**src/rtl/pb_adr_sequencer.sv**
```systemverilog
// pb_adr_sequencer: register-programmed pixel-buffer address generator.
// A slave bus programs START, COUNT and STRIDE, then a GO write starts the
// sequence. The block then emits COUNT addresses START, START+STRIDE, ...
// (modulo 2^ADDR_W) over a valid/ready handshake, one address per accepted cycle.
//
// Ports
//   clk, reset_n        clock, asynchronous active-low reset
//   address[1:0]        register select: 0 START, 1 COUNT, 2 STRIDE, 3 CTRL/STATUS
//   chipselect, write_n slave select and active-low write strobe
//   writedata[31:0]     write data
//   readdata[31:0]      combinational read data; unused bits read as zero
//   out_addr[ADDR_W]    current address (registered)
//   addr_valid          out_addr is valid (registered)
//   addr_ready          consumer accepts out_addr when high together with addr_valid
//   irq                 completion interrupt, present only with PB_ADR_SEQ_IRQ_EN
//
// Build option: define PB_ADR_SEQ_IRQ_EN for the sticky completion interrupt.
module pb_adr_sequencer #(
  parameter int unsigned ADDR_W = 15,
  parameter int unsigned CNT_W  = 16
) (
  input  logic              clk,
  input  logic              reset_n,
  input  logic [1:0]        address,
  input  logic              chipselect,
  input  logic              write_n,
  input  logic [31:0]       writedata,
  output logic [31:0]       readdata,
  output logic [ADDR_W-1:0] out_addr,
  output logic              addr_valid,
  input  logic              addr_ready
`ifdef PB_ADR_SEQ_IRQ_EN
  ,
  output logic              irq
`endif
);

  localparam logic [1:0] REG_START  = 2'd0;
  localparam logic [1:0] REG_COUNT  = 2'd1;
  localparam logic [1:0] REG_STRIDE = 2'd2;
  localparam logic [1:0] REG_CTRL   = 2'd3;

  typedef enum logic [1:0] {ST_IDLE, ST_LOAD, ST_RUN} state_t;

  state_t              state_q, state_d;
  logic [ADDR_W-1:0]   start_q, stride_q;
  logic [CNT_W-1:0]    count_q;
  logic [ADDR_W-1:0]   cur_q, cur_d;
  logic [ADDR_W-1:0]   stride_sh_q, stride_sh_d;
  logic [CNT_W-1:0]    rem_q, rem_d;
  logic                done_q, done_d;
  logic                valid_q, valid_d;
  logic                done_set_c;
  logic                irq_pend;

  // Bus write decode; CTRL bits are pulses and are never stored
  logic wr_c, go_c, abort_c, xfer_c;
  assign wr_c    = chipselect && !write_n;
  assign go_c    = wr_c && (address == REG_CTRL) && writedata[0];
  assign abort_c = wr_c && (address == REG_CTRL) && writedata[1];
  assign xfer_c  = valid_q && addr_ready;

  // Programming registers; writes while busy only matter at the next LOAD
  always_ff @(posedge clk or negedge reset_n) begin
    if (!reset_n) begin
      start_q  <= '0;
      count_q  <= '0;
      stride_q <= '0;
    end else if (wr_c) begin
      if (address == REG_START)  start_q  <= writedata[ADDR_W-1:0];
      if (address == REG_COUNT)  count_q  <= writedata[CNT_W-1:0];
      if (address == REG_STRIDE) stride_q <= writedata[ADDR_W-1:0];
    end
  end

  // FSM state register
  always_ff @(posedge clk or negedge reset_n) begin
    if (!reset_n) state_q <= ST_IDLE;
    else          state_q <= state_d;
  end

  // Next-state and datapath next values
  always_comb begin
    state_d     = state_q;
    cur_d       = cur_q;
    rem_d       = rem_q;
    stride_sh_d = stride_sh_q;
    done_d      = done_q;
    valid_d     = valid_q;
    done_set_c  = 1'b0;
    case (state_q)
      ST_IDLE: begin
        // ABORT in the same write discards GO
        if (go_c && !abort_c) state_d = ST_LOAD;
      end
      ST_LOAD: begin
        if (abort_c) begin
          state_d = ST_IDLE;
        end else begin
          cur_d       = start_q;
          rem_d       = count_q;
          stride_sh_d = stride_q;
          if (count_q == '0) begin
            state_d    = ST_IDLE;
            done_d     = 1'b1;
            done_set_c = 1'b1;
          end else begin
            state_d = ST_RUN;
            done_d  = 1'b0;
            valid_d = 1'b1;
          end
        end
      end
      ST_RUN: begin
        if (xfer_c) begin
          cur_d = cur_q + stride_sh_q;
          rem_d = rem_q - CNT_W'(1);
          if (rem_q == CNT_W'(1)) begin
            state_d = ST_IDLE;
            valid_d = 1'b0;
            if (!abort_c) begin
              done_d     = 1'b1;
              done_set_c = 1'b1;
            end
          end
        end
        if (abort_c) begin
          state_d = ST_IDLE;
          valid_d = 1'b0;
        end
      end
      default: begin
        state_d = ST_IDLE;
        valid_d = 1'b0;
      end
    endcase
  end

  // Datapath registers
  always_ff @(posedge clk or negedge reset_n) begin
    if (!reset_n) begin
      cur_q       <= '0;
      rem_q       <= '0;
      stride_sh_q <= '0;
      done_q      <= 1'b0;
      valid_q     <= 1'b0;
    end else begin
      cur_q       <= cur_d;
      rem_q       <= rem_d;
      stride_sh_q <= stride_sh_d;
      done_q      <= done_d;
      valid_q     <= valid_d;
    end
  end

  assign out_addr   = cur_q;
  assign addr_valid = valid_q;

`ifdef PB_ADR_SEQ_IRQ_EN
  // Sticky completion interrupt; a new completion beats a coincident clear
  logic irq_clr_c;
  logic irq_pend_q;
  assign irq_clr_c = wr_c && (address == REG_CTRL) && writedata[2];

  always_ff @(posedge clk or negedge reset_n) begin
    if (!reset_n)        irq_pend_q <= 1'b0;
    else if (done_set_c) irq_pend_q <= 1'b1;
    else if (irq_clr_c)  irq_pend_q <= 1'b0;
  end

  assign irq_pend = irq_pend_q;
  assign irq      = irq_pend_q;
`else
  logic unused_done_set;
  assign irq_pend        = 1'b0;
  assign unused_done_set = done_set_c;
`endif

  // Upper write-data bits beyond the register widths are ignored
  logic unused_wdata;
  assign unused_wdata = ^writedata;

  // Combinational read mux
  always_comb begin
    readdata = '0;
    case (address)
      REG_START:  readdata = 32'(start_q);
      REG_COUNT:  readdata = 32'(count_q);
      REG_STRIDE: readdata = 32'(stride_q);
      REG_CTRL:   readdata = {16'(rem_q), 13'd0, irq_pend, done_q, (state_q != ST_IDLE)};
      default:    readdata = '0;
    endcase
  end

endmodule

```
**config.mk**
```make
export PLATFORM = ihp-sg13g2
export DESIGN_NAME = pb_adr_sequencer
export DESIGN_NICKNAME = d
export VERILOG_FILES = /design/src/rtl/pb_adr_sequencer.sv
export SDC_FILE = /design/constraint.sdc
export NUM_CORES = 1
export LEC_CHECK = 0
export BUFFER_PORTS_ARGS = -buffer_cell sg13g2_buf_2
export CAP_MARGIN = 20
export CORE_ASPECT_RATIO = 1.75
export CORE_MARGIN = 20
export CORE_UTILIZATION = 30
export DETAILED_ROUTE_END_ITERATION = 12
export GPL_ROUTABILITY_DRIVEN = 0
export SLEW_MARGIN = 40
export SYNTH_ARGS = -nofsm -noshare
export SYNTH_HDL_FRONTEND = slang
export SYNTH_SLANG_ARGS = --single-unit
```
**constraint.sdc**
```tcl
create_clock -name clk -period 2 [get_ports clk]
set_input_delay 0 -clock clk [delete_from_list [all_inputs] [get_ports clk]]
set_output_delay 0 -clock clk [all_outputs]
set_load 0.005 [all_outputs]
```
# Word level (Yosys, flattened, before mapping)
# Index checks and enable logic that the tools add are counted.
[word_totals]
ff_bits = 96
latchBits = 0
ramBits = 0
romBits = 0
in_bits = 39
output_inout_bits = 48
wordCells = 74
memories = 0
[classes]
addsub = 2
mul = 0
n_div = 0
order_cmp = 0
n_eq_ne = 14
shift = 0
n_mux = 26
bitwise_logic = 2
n_reduce_logical = 21
[ops]
columns = ["operator", "count"]
rows = [
  ["32-bit case mux with 4 select lines", 1],
  ["16-bit 2-to-1 mux", 2],
  ["16-bit case mux with 2 select lines", 1],
  ["15-bit 2-to-1 mux", 2],
  ["15-bit case mux with 2 select lines", 1],
  ["16-bit by 1-bit == test with 1-bit output, second input constant", 1],
  ["16-bit zero test", 1],
  ["16-bit by 1-bit subtractor with 16-bit output, second input constant", 1],
  ["15-bit adder", 1],
  ["2-bit 2-to-1 mux", 6],
  ["2-bit inequality test, second input constant", 6],
  ["1-bit 2-to-1 mux", 10],
  ["5-bit AND reduction", 2],
  ["2-bit AND reduction", 4],
  ["2-bit == test, second input constant", 3],
  ["1-bit logical AND", 6],
  ["3-bit inequality test, second input constant", 2],
  ["2-bit case mux with 3 select lines", 1],
  ["3-bit AND reduction", 2],
  ["2-bit by 1-bit == test with 1-bit output, second input constant", 2],
  ["2-bit zero test", 2],
  ["2-bit nonzero test", 2],
  ["1-bit case mux with 3 select lines", 1],
  ["1-bit zero test", 2],
  ["other kinds (2)", 3],
]

# Longest topological paths before layout
# Gate-level depths: netlist of the first run.
[depth]
ltp_word = 8
ltp_mapped = 12

# Worst setup path after synthesis of the first run
# No wires, ideal clock.
[synth_path]
kind = "flip-flop to flip-flop"
start = "register cur_q[4] (netlist: out_addr[4])"
end = "register cur_q[14] (netlist: out_addr[14])"
setup_ps = 138
t_arrival_ps = 1501
required_ps = 1862
slack_ps = 361
path_stages_with_launch = 11
period_less_slack_ps = 1639
path_cell_list = "dfrbpq_1 -> buf_4 -> a22oi_1 -> nor3_2 -> or3_2 -> o21ai_1 -> a221oi_1 -> nor4_1 -> nor3_1 -> mux2_1 -> a221oi_1"
[synth_between]
elab_chain_len = 3
[synth_lines]
columns = ["element", "line_no", "source"]
rows = [
  ["start: declaration", "48", "logic [ADDR_W-1:0] cur_q, cur_d;"],
  ["start signal: assignment", "148", "cur_q <= cur_d;"],
  ["15-bit adder", "116", "cur_d = cur_q + stride_sh_q;"],
  ["15-bit 2-to-1 mux", "115", "if (xfer_c) begin"],
  ["15-bit case mux with 2 select lines", "91", "case (state_q)"],
]
# Every way passes these cells. The select of a mux whose other input is x is not followed.
# A chain may end at the register's enable or synchronous reset.

# Final worst setup path of the first run
[layout_path]
start = "register cur_q[5] (netlist: out_addr[5])"
end = "register cur_q[14] (netlist: out_addr[14])"
# The elaborated chain is that of the path after synthesis.

==> results of run 1 <==
kinds of logic after synthesis:
group,count (synthesis)
AOI/OAI and AO/OA,151
xor gates and xnor gates,15
buffers and inverters,70
DFF,96
muxes,67
and+or+nand+nor,187
timing repair:
action | 4_1_cts | 5_1_grt
setup buffers | 0 | 4
hold endpoints to repair | 49 | 0
hold buffers | 18 | 0
setup endpoints to repair | 0 | 1
report_power, final:
part	switching [mW]	total, mW	internal (mW)
clock network	0.569	1.77	1.20
registers	0.436	3.75	3.32
logic	0.649	1.30	0.651
worst max-delay path, delay by kind of cell (launching register included):
| kind | cells | cell delay [ns] |
|---|---|---|
| flip-flops | 1 | 0.25 |
| multiplexers | 1 | 0.21 |
| buffers and inverters | 1 | 0.13 |
| AND/OR/NAND/NOR | 4 | 0.58 |
| AO/OA/AOI/OAI | 4 | 0.49 |
per-layer routing:
metal,track usage (%),up-vias
Metal1,-,2417
Metal5,0,-
Metal2,17.7,2258
Metal4,0.0530,0
Metal3,8.56,109
state kept, by name (all words and copies together), names as in the netlist:
register	cells
addr_valid	1
count_q	16
done_q	1
out_addr	15
rem_q	16
start_q	15
state_q	2
stride_q	15
stride_sh_q	15
placed cells by master, fill, tap and decap left out, types with 3 or more instances in the layout:
master         synthesis  layout
and2_1                42      42
a221oi_1              11      11
dlygate4sd3_1          0      18
nor2b_1                4       4
mux2_1                64      64
a22oi_1               21      21
buf_1                 28      64
xor2_1                 6       6
buf_16                 0      16
nand2_1               46      46
nor3_1                10      10
dfrbpq_1              96      96
inv_1                 26      26
o21ai_1               68      68
a21oi_1               40      40
nor4_1                13      13
nand3_1               13      13
and3_1                 5       5
nor2_1                30      30
buf_2                  5      76
nor3_2                 3       3
nand3b_1               3       3
a21o_1                10      10
xnor2_1                9       9
nand2b_1               5       5
nand4_1                5       5
layout make-up:
cell class                      instances  area share [%]
Multi-Input combinational cell        420            39.8
Timing Repair Buffer                  158            12.4
Inverter                               26            1.21
Sequential cell                        96            40.2
Clock buffer                           17            6.40
through the flow:
step	setup slack [ns]	std cells
after detailed placement	0.0885	678
after global routing	0.0712	717
final	0.214	717
after global placement	0.138	678
after floorplan	0.361	586
after CTS	0.102	713
path summary, 6_finish.rpt:
check / to / cells after the start / slack [ns]
setup / recovery: out_addr[14]$_DFFE_PN0P_ / 10 / 0.21
hold / removal: state_q[1]$_DFFE_PN0P_ / 4 / 0.05
setup reg to reg: out_addr[14]$_DFFE_PN0P_ / 10 / 0.21
hold reg to reg: stride_sh_q[8]$_DFFE_PN0P_ / 2 / 0.31
max in group asynchronous: start_q[9]$_DFFE_PN0P_ / 4 / 1.15
min in group asynchronous: out_addr[13]$_DFFE_PN0P_ / 2 / 0.35
cell usage after synthesis, drive strengths merged:
library cell,instances
dfrbpq,96
o21ai,68
mux2,65
nand2,47
buf,44
and2,42
a21oi,41
nor2,30
inv,26
a22oi,21
nand3,13
nor3,13
nor4,13
a221oi,11
a21o,10
xnor2,9
xor2,6
and3,5
nand2b,5
nand4,5
nor2b,5
nand3b,3
and4,2
mux4,2
or4,2
or2,1
or3,1
==> results.md, run 1 <==
- Status: finished, violations left
- Violated checks: fanout limit
- Area Growth Syn to Fin: 17.3%
- Metal4 Wirelength: 794 µm
- Final WL: 23,300 µm
- Initial Util: between 30% and 40%
- Initial antenna violation count: 0
- Clock Skew: 0.0107 ns
- Mux contribution to synthesized area: 12.6%
- WP data required: 2.17 ns
- Root buffer cell: buf_8
- Largest cells by area after synthesis: dfrbpq_1 (47%), mux2_1 (12%), o21ai_1 (6.2%)
- Synthesized cell area: 0.00998 mm²
- Hold_ws: around 0.047 ns
- Die Y-Extent: 281 µm
- Seq. cell area: about 0.0047 mm²
- Tap Count: 0
- Endpoints failing hold: 0
- Filler cells: roughly 2,100
- Setup crit start: out_addr[5]$_DFFE_PN0P_
- Worst Max-Slew Pin Slew: 0.370 ns
- Wire per inst: between 30 and 40 µm
- Cell mode on critical path: a221oi_1
- Synth Register Bits: 96
- Core area: between 0.03 and 0.04 mm²
- Critical path startpoint category: flip-flop
- Seq/Total Area, Yosys: a little under half
- Hold Crit Class: in2reg
- Period utilisation layout: 89.3%
- Hold Crit Start: addr_ready
- CP arrival: 1.95 ns
- Simple-Gate Fraction of Synth Area: 16.8%
- Grt ovf: 0
- TritonCTS buffer count: 17
- Layout cell share with drive strength beyond 1: 14.2%
- Max-fanout violation count: 1
- Placed Area: 0.0106 mm²
- Max rail drop VDD: 17.5 mV
- Die area: 0.0500 mm²
- Critical setup path kind: reg2reg
- Synth warnings: 1
- Synth area leader: dfrbpq_1
- Via count: 4,784
- MaxCap Viol Count: 0
- Largest family of logic cells by synthesized area: simple AND/OR/NAND/NOR gates
- IO Pins: 87
- Count of cell types in the netlist: 36
- Power density cells: approximately 580 mW/mm²
- RSZ-0062 raised after global routing: no
- Worst skew pair latency: 0.30 ns
- Syn nets: 625
- Standard-cell row count: 63
- CP max stage delay: 0.25 ns
- Tmin final: 1.79 ns
- # resized after CTS: 0
- Largest net degree at the start of global routing: 17
- Clock net sink count: 96
- Drc violations: 0
- Final nets: 758
- TritonCTS clock tree: done
- Setup crit end kind: flip-flop
- Design area: between 0.01 and 0.015 mm²
- DRT iter0 DRCs: between 200 and 300
- Leak: 1380 nW
- Final core utilization: approximately 36%
- Setup TNS: 0 ns
- Slowest-stage cell, CP: dfrbpq_1
- Avg Cell Area, Syn: 17.0 µm²
- Finish-stage setup viols: 0
- Post-Syn Instances: between 500 and 600
- GRT Overall Usage: 6.34%
- Fmax: 560 MHz
- N_diodes: 0
- DP Wirelength: 18,700 µm
- Top-area cell type share of the netlist area: 47.1%
- Clock slew at reported path FFs: 0.03 ns
- Top Layer Used: Metal4
- CTS H-tree depth: 4
- CTS Buffer Depth: 2
- Metal3 wire len: 9190 µm
- Post-synthesis xor/xnor area fraction: under 10%
- Width of the die: 178 µm
- DR vias/cell: 6.67
- Relative slew slack: a little under nine tenths
- Pre-antenna DRT Iters: 4
- CP max FO: 7
- Wl on Metal2: 13,300 µm
- Routed Antenna Nets: 0
- Area of the multi-input gates: 0.00466 mm²
- Final Power: about 6.8 mW
- Vias in the first global route: between 4,000 and 5,000
- First-pass GRT wire length: 34,700 µm
- Compound-Gate Fraction of Synth Area: 15.1%
- Max-slew violations: 0
- CP Cell Sequence: a22oi_1, nor3_2, or3_2, o21ai_1, a221oi_1, buf_2, nor4_1, nor3_1, mux2_1, a221oi_1
- Reg2reg start: out_addr[5]$_DFFE_PN0P_
- # port buffers: 70
Note: power is estimated with default switching activity, not from simulation.
==> run 2, diff against run 1 <==
- ABC_AREA: not set -> 1
- REMOVE_ABC_BUFFERS: not set -> 1
==> results.md, run 2 <==
- Status: complete, no violations
- Setup crit start: out_addr[0]$_DFFE_PN0P_
- Largest cells by area after synthesis: dfrbpq_1 (51%), nand2_1 (11%), o21ai_1 (8.3%)
- Mux contribution to synthesized area: 2.20% (-10 points)
- CP arrival: 1.96 ns (about the same)
- CTS Buffer Depth: 3 (+1)
- DRT iter0 DRCs: 267 (-6.6%)
- Synth cell count leaders: nand2_1 (142), dfrbpq_1 (96), o21ai_1 (84)
- Avg Cell Area, Syn: 14.7 µm² (-14%)
- Crit. path cell count: 23 (+13)
- Root buffer cell: buf_8
- Setup crit end: out_addr[13]$_DFFE_PN0P_
- Power density cells: 695 mW/mm² (+19%)
- Initial antenna violation count: 0 (unchanged)
- Seq/Total Area, Yosys: 51.3% (+4.1 points)
- CP Cell Sequence: nand2_2, o21ai_1, nand2_2, nand2_2, nand2_2, nand2_2, nand2_2, nand2_2, nand2_2, nand2_2, nand2_2, nand3_1, nand3_1, nand2_2, nand2_2, nand2_2, nand3_1, nand2_2, nand2_2, nand2_2, nand3_1, nand2_1, nand2_2
- Tmin final: 1.79 ns (+0.00556 ns)
- Count of cell types in the netlist: 28 (-22%)
- Largest delay share family, worst path: simple AND/OR/NAND/NOR gates
- Top-area cell type share of the netlist area: 51.3% (+4.1 points)
- N_diodes: 0 (unchanged)
- Compound-Gate Fraction of Synth Area: 13.4% (-1.7 points)
- Layout cell share with drive strength beyond 1: 16.2% (+2.0 points)
- Clock slew at reported path FFs: 0.03 ns (about the same)
- Worst Max-Slew Pin Slew: 0.258 ns (-0.113 ns)
- WP data required: 2.17 ns (about the same)
- TritonCTS buffer count: 25 (+8)
- Routed Antenna Nets: 0 (unchanged)
- Setup crit end kind: flip-flop
- Die area: 0.0467 mm² (-6.6%)
- Endpoints failing hold: 0 (unchanged)
- Post-place setup slack: 0.181 ns (+0.0928 ns)
- Hold Crit Class: in2reg
- CTS H-tree depth: 4 (unchanged)
- Metal4 Wirelength: 885 µm (+11%)
- Standard-cell row count: 60 (-4.8%)
- Most common cell after layout, fill and taps aside: nand2_1
- Core area: 0.0299 mm² (-8.4%)
- WP buf/inv: 0 (-1)
- Period utilisation layout: 89.6% (+0.28 points)
- Simple-Gate Fraction of Synth Area: 24.5% (+7.7 points)
- Worst reg-to-reg setup slack: 0.21 ns (about the same)
- Critical path startpoint category: flip-flop
- Synth Register Bits: 96 (unchanged)
- Metal3 wire len: 8150 µm (-11%)
- Synth area leader: dfrbpq_1
- Post-Syn Instances: 625 (+6.7%)
- Largest family of logic cells by synthesized area: simple AND/OR/NAND/NOR gates
- GRT Overall Usage: 6.19% (-0.15 points)
- Area of the multi-input gates: 0.00385 mm² (-17%)
- Design area: 0.0111 mm² (-5.3%)
- Width of the die: 172 µm (-3.2%)
- Cell mode on critical path: nand2_2
- Count leader, synth: nand2_1
- Final worst slack: 0.209 ns (-0.00556 ns)
- IO Pins: 87 (unchanged)
- Placed Area: 0.0100 mm² (-5.9%)
- CP max stage delay: 0.20 ns (-0.05 ns)
- Pre-antenna DRT Iters: 4 (unchanged)
- Filler cells: 1,961 (-6.1%)
- Post-synth top flop: dfrbpq_1
- Slowest-stage cell, CP: dfrbpq_2
- Relative slew slack: 89.7% (+4.5 points)
- CP max FO: 4 (-3)
- Synth warnings: 1 (unchanged)
- DR vias/cell: 6.14 (-7.9%)
- TritonCTS clock tree: done
- Final nets: 813 (+7.3%)
- Commonest non-fill, non-tap cells in the layout: nand2_1 (142), dfrbpq_1 (93), o21ai_1 (84)
- Synthesized cell area: 0.00918 mm² (-8.0%)
- Seq. cell area: 0.00471 mm² (+0.12%)
- Wire per inst: 27.6 µm (-15%)
- Worst skew pair latency: 0.29 ns (about the same)
- Grt ovf: 0 (unchanged)
- # port buffers: 70 (unchanged)
- Drc violations: 0 (unchanged)
- Post-synthesis xor/xnor area fraction: 1.90% (-0.28 points)
- Final WL: 21,300 µm (-8.5%)
- Fmax: 558 MHz (-0.31%)
- Max-slew violations: 0 (unchanged)
- Largest net degree at the start of global routing: 9 (-8)
- Max rail drop VDD: 12.1 mV (-31%)
- Clock net sink count: 96 (unchanged)
- DP Wirelength: 17,000 µm (-9.0%)
- Final cell count without fillers: 772 (+7.7%)
- Leak: 1230 nW (-11%)
- Critical setup path kind: reg2reg
- MaxCap Viol Count: 0 (unchanged)
- Tap Count: 0 (unchanged)
- RR Endpoint: out_addr[13]$_DFFE_PN0P_
- Worst Reg-to-Reg Cells: 23 (+13)
- Finish-stage setup viols: 0 (unchanged)
- Die Y-Extent: 271 µm (-3.5%)
- Vias in the first global route: 4,575 (-2.4%)
- Via count: 4,742 (-0.88%)
- Clock Skew: 0.00473 ns (-0.00602 ns)
- Area Growth Syn to Fin: 20.8%
- Top flop regs: count_q: 16 flops, rem_q: 16 flops
- Max-fanout violation count: 0 (-1)
- Reg2reg start: out_addr[0]$_DFFE_PN0P_
- Placed insts: 726 (+7.1%)
- Wl on Metal2: 12,300 µm (-7.7%)
- First-pass GRT wire length: 31,900 µm (-7.9%)
- Initial Util: 30.6% (+0.13 points)
run 2: changes by cell type in the layout (fill, tap and decap cells not counted), sizes merged, moves of 8 or more:
cell	previous run	this run
a21oi	41	17
mux2	65	11
nand2	47	164
inv	26	74
o21ai	68	84
nor2	30	59
a221oi	11	3
and2	42	2
nand3	13	27
run 2: logic make-up after synthesis:
| logic type | Yosys count |
|---|---|
| mux | 11 |
| xor+xnor | 12 |
| simple gates | 281 |
| buf+inv | 97 |
| compound gates | 128 |
| flops | 96 |
run 2: worst min-delay path by stage:
stage                       start                 endpoint  depth (start not counted)
global placement    writedata[15]  count_q[15]$_DFFE_PN0P_                          3
CTS                    address[1]   start_q[1]$_DFFE_PN0P_                          4
finish                 address[1]   start_q[1]$_DFFE_PN0P_                          4
detailed placement  writedata[15]  count_q[15]$_DFFE_PN0P_                          3
floorplan              address[0]             readdata[15]                          2
global route           address[1]   start_q[1]$_DFFE_PN0P_                          4
run 2: per-stage QoR:
step,hold slack (ns),utilization [%],TNS [ns],total power [mW]
after floorplan,0.0695,-,-4.52,5.10
after global placement,0.186,33.4,0,5.84
after detailed placement,0.191,33.4,0,5.88
after CTS,0.00694,36.9,0,7.71
after global routing,0.0387,37.0,-0.00474,8.10
final,0.0361,37.0,0,7.70
run 2: layout make-up:
type,instances,area share (%)
Multi-Input combinational cell,432,34.7
Timing Repair Buffer,145,12.2
Inverter,74,3.65
Sequential cell,96,42.5
Clock buffer,25,6.89
run 2: power by group:
part           internal (mW)  switching, mW
combinational          0.853           1.21
sequential              3.49          0.344
clock                   1.20          0.603
total                   5.54           2.16
run 2: metal layers:
metal	share of wire, %	global-route usage [%]	up-vias
Metal3	38	8.32	128
Metal2	58	17.3	2201
Metal5	0	0	-
Metal4	4.2	0.0671	0
Metal1	-	-	2413
run 2: worst min-delay path, cell delays in order:
cell	delay, ns
buf_2	0.06
nor2_1	0.05
nand2_1	0.10
o21ai_1	0.07
run 2: repair_timing:
action	in CTS	in global routing
resized for setup	0	3
setup buffers	0	3
setup endpoints to repair	0	2
endpoints found under the hold margin	49	0
hold buffers	18	0
==> run 3, diff against run 2 <==
- RECOVER_POWER: not set -> 50
==> results.md, run 3 (synthesis results as in run 2) <==
- Root buffer cell: buf_8
- Max-fanout violation count: 0 (unchanged)
- Leak: 1230 nW (+0.12%)
- Max-slew violations: 0 (unchanged)
- Max rail drop VDD: 24.8 mV (+110%)
- Period utilisation layout: 89.5% (about the same)
- Worst skew pair latency: 0.28 ns (about the same)
- Filler cells: 1,973 (+0.61%)
- Tmin final: 1.79 ns (-0.00115 ns)
- CP max stage delay: 0.20 ns (about the same)
- Final WL: 21,200 µm (-0.41%)
- TritonCTS buffer count: 25 (unchanged)
- Grt ovf: 0 (unchanged)
- CTS Buffer Depth: 3 (unchanged)
- Clock net sink count: 96 (unchanged)
- Finish-stage setup viols: 0 (unchanged)
- Die Y-Extent: 271 µm (unchanged)
- Seq. cell area: 0.00471 mm² (unchanged)
- Layout cell share with drive strength beyond 1: 11.3% (-4.9 points)
- Final cell count without fillers: 772 (unchanged)
- Via count: 4,769 (+0.57%)
- Area of the multi-input gates: 0.00385 mm² (about the same)
- CP Cell Sequence: nand2_2, o21ai_1, nand2_2, nand2_2, nand2_2, nand2_2, nand2_2, nand2_2, nand2_2, nand2_2, nand2_2, nand3_1, nand3_1, nand2_2, nand2_2, nand2_2, nand3_1, nand2_2, nand2_2, nand2_2, nand3_1, nand2_1, nand2_2
- CTS H-tree depth: 4 (unchanged)
- Status: complete, no violations
- Area Growth Syn to Fin: 19.9%
- Die area: 0.0467 mm² (unchanged)
- Critical setup path kind: reg2reg
- Most common cell after layout, fill and taps aside: nand2_1
- Tap Count: 0 (unchanged)
- WP data required: 2.17 ns (about the same)
- Setup crit end kind: flip-flop
- Routed Antenna Nets: 0 (unchanged)
- Worst reg-to-reg setup slack: 0.21 ns (about the same)
- Fmax: 559 MHz (about the same)
- Critical path startpoint category: flip-flop
- Hold Crit Class: in2reg
- Pre-antenna DRT Iters: 4 (unchanged)
- Worst Max-Slew Pin Slew: 0.265 ns (+0.00713 ns)
- Final Power: 7.67 mW (-0.46%)
- Crit. path cell count: 23 (unchanged)
- Clock slew at reported path FFs: 0.03 ns (about the same)
- GRT Overall Usage: 6.19% (unchanged)
- Drc violations: 0 (unchanged)
- Top flop regs: count_q: 16 flops, rem_q: 16 flops
- RR Endpoint: out_addr[13]$_DFFE_PN0P_
- MaxCap Viol Count: 0 (unchanged)
- Largest net degree at the start of global routing: 9 (unchanged)
- DP Wirelength: 17,000 µm (unchanged)
- Final core utilization: 36.8% (-0.27 points)
- Placed insts: 726 (unchanged)
- Largest delay share family, worst path: simple AND/OR/NAND/NOR gates
- Power density cells: 697 mW/mm² (+0.28%)
- CP arrival: 1.96 ns (about the same)
- CP max FO: 4 (unchanged)
- Commonest non-fill, non-tap cells in the layout: nand2_1 (143), dfrbpq_1 (93), buf_1 (92)
- Relative slew slack: 89.4% (-0.28 points)
- Worst Reg-to-Reg Cells: 23 (unchanged)
- Initial antenna violation count: 0 (unchanged)
- Clock Skew: 0.00415 ns (-0.000581 ns)
- Hold EP: start_q[1]$_DFFE_PN0P_
- Hold Crit Start: address[1]
- DRT iter0 DRCs: 317 (+19%)
- WP buf/inv: 0 (unchanged)
- Placed Area: 0.0100 mm² (unchanged)
- Wire per inst: 27.5 µm (-0.41%)
- Design area: 0.0110 mm² (-0.74%)
- Width of the die: 172 µm (unchanged)
- # port buffers: 70 (unchanged)
- IO Pins: 87 (unchanged)
- Reg2reg start: out_addr[0]$_DFFE_PN0P_
- Endpoints failing hold: 0 (unchanged)
- Slowest-stage cell, CP: dfrbpq_2
- Final nets: 813 (unchanged)
- N_diodes: 0 (unchanged)
- Vias in the first global route: 4,575 (unchanged)
- Hold path cells: 4 (unchanged)
- Cell mode on critical path: nand2_2
- Core area: 0.0299 mm² (unchanged)
- TritonCTS clock tree: done
- Standard-cell row count: 60 (unchanged)
- Initial Util: 30.6% (unchanged)
- First-pass GRT wire length: 31,900 µm (unchanged)
- DR vias/cell: 6.18 (+0.57%)
-- run 3: report_power, final --
group	total, mW	switching [mW]	internal (mW)
Combinational	2.03	1.21	0.817
Sequential	3.83	0.342	3.49
Clock	1.81	0.603	1.20
Total	7.67	2.16	5.51
-- run 3: worst max path at each step --
| stage | start | endpoint | slack [ns] |
|---|---|---|---|
| after global routing | out_addr[0]$_DFFE_PN0P_ | out_addr[13]$_DFFE_PN0P_ | -0.005 |
| final | out_addr[0]$_DFFE_PN0P_ | out_addr[13]$_DFFE_PN0P_ | 0.21 |
| after CTS | out_addr[0]$_DFFE_PN0P_ | out_addr[13]$_DFFE_PN0P_ | 0.16 |
| after global placement | out_addr[0]$_DFFE_PN0P_ | out_addr[13]$_DFFE_PN0P_ | 0.22 |
| after detailed placement | out_addr[0]$_DFFE_PN0P_ | out_addr[13]$_DFFE_PN0P_ | 0.18 |
| after floorplan | state_q[1]$_DFFE_PN0P_ | out_addr[10]$_DFFE_PN0P_ | -0.31 |
-- run 3: repair_timing --
item | 4_1_cts | 5_1_grt
setup buffers | 0 | 3
endpoints found under the setup margin | 0 | 2
hold buffers | 18 | 0
gates resized for setup | 0 | 3
endpoints found under the hold margin | 49 | 0
-- run 3: metal layers --
metal	wire (µm)	vias to the layer above	GRT usage [%]
Metal3	8140	138	8.32
Metal4	1160	2	0.0671
Metal5	10	-	0
Metal2	11900	2217	17.3
Metal1	-	2412	-
-- run 3: final cells by class --
class                           count  area share [%]
Inverter                           74            3.68
Sequential cell                    96            42.8
Multi-Input combinational cell    432            35.0
Clock buffer                       25            6.94
Timing Repair Buffer              145            11.6
-- run 3: stage by stage --
step	hold slack, ns	worst slack, ns	TNS [ns]
global placement	0.186	0.220	0
detailed placement	0.191	0.181	0
floorplan	0.0695	-0.312	-4.52
finish	0.0323	0.210	0
CTS	0.00694	0.162	0
global route	0.0320	-0.00468	-0.00468
-- run 3: worst register-to-register path, stage by stage (launching register included) --
cell and delay [ns]:
dfrbpq_2 0.20, nand2_2 0.05, o21ai_1 0.15, nand2_2 0.09, nand2_2 0.05, nand2_2 0.06, nand2_2 0.05, nand2_2 0.06
nand2_2 0.05, nand2_2 0.06, nand2_2 0.05, nand2_2 0.06, nand3_1 0.06, nand3_1 0.13, nand2_2 0.06, nand2_2 0.06
nand2_2 0.04, nand3_1 0.11, nand2_2 0.06, nand2_2 0.05, nand2_2 0.03, nand3_1 0.06, nand2_1 0.05, nand2_2 0.04
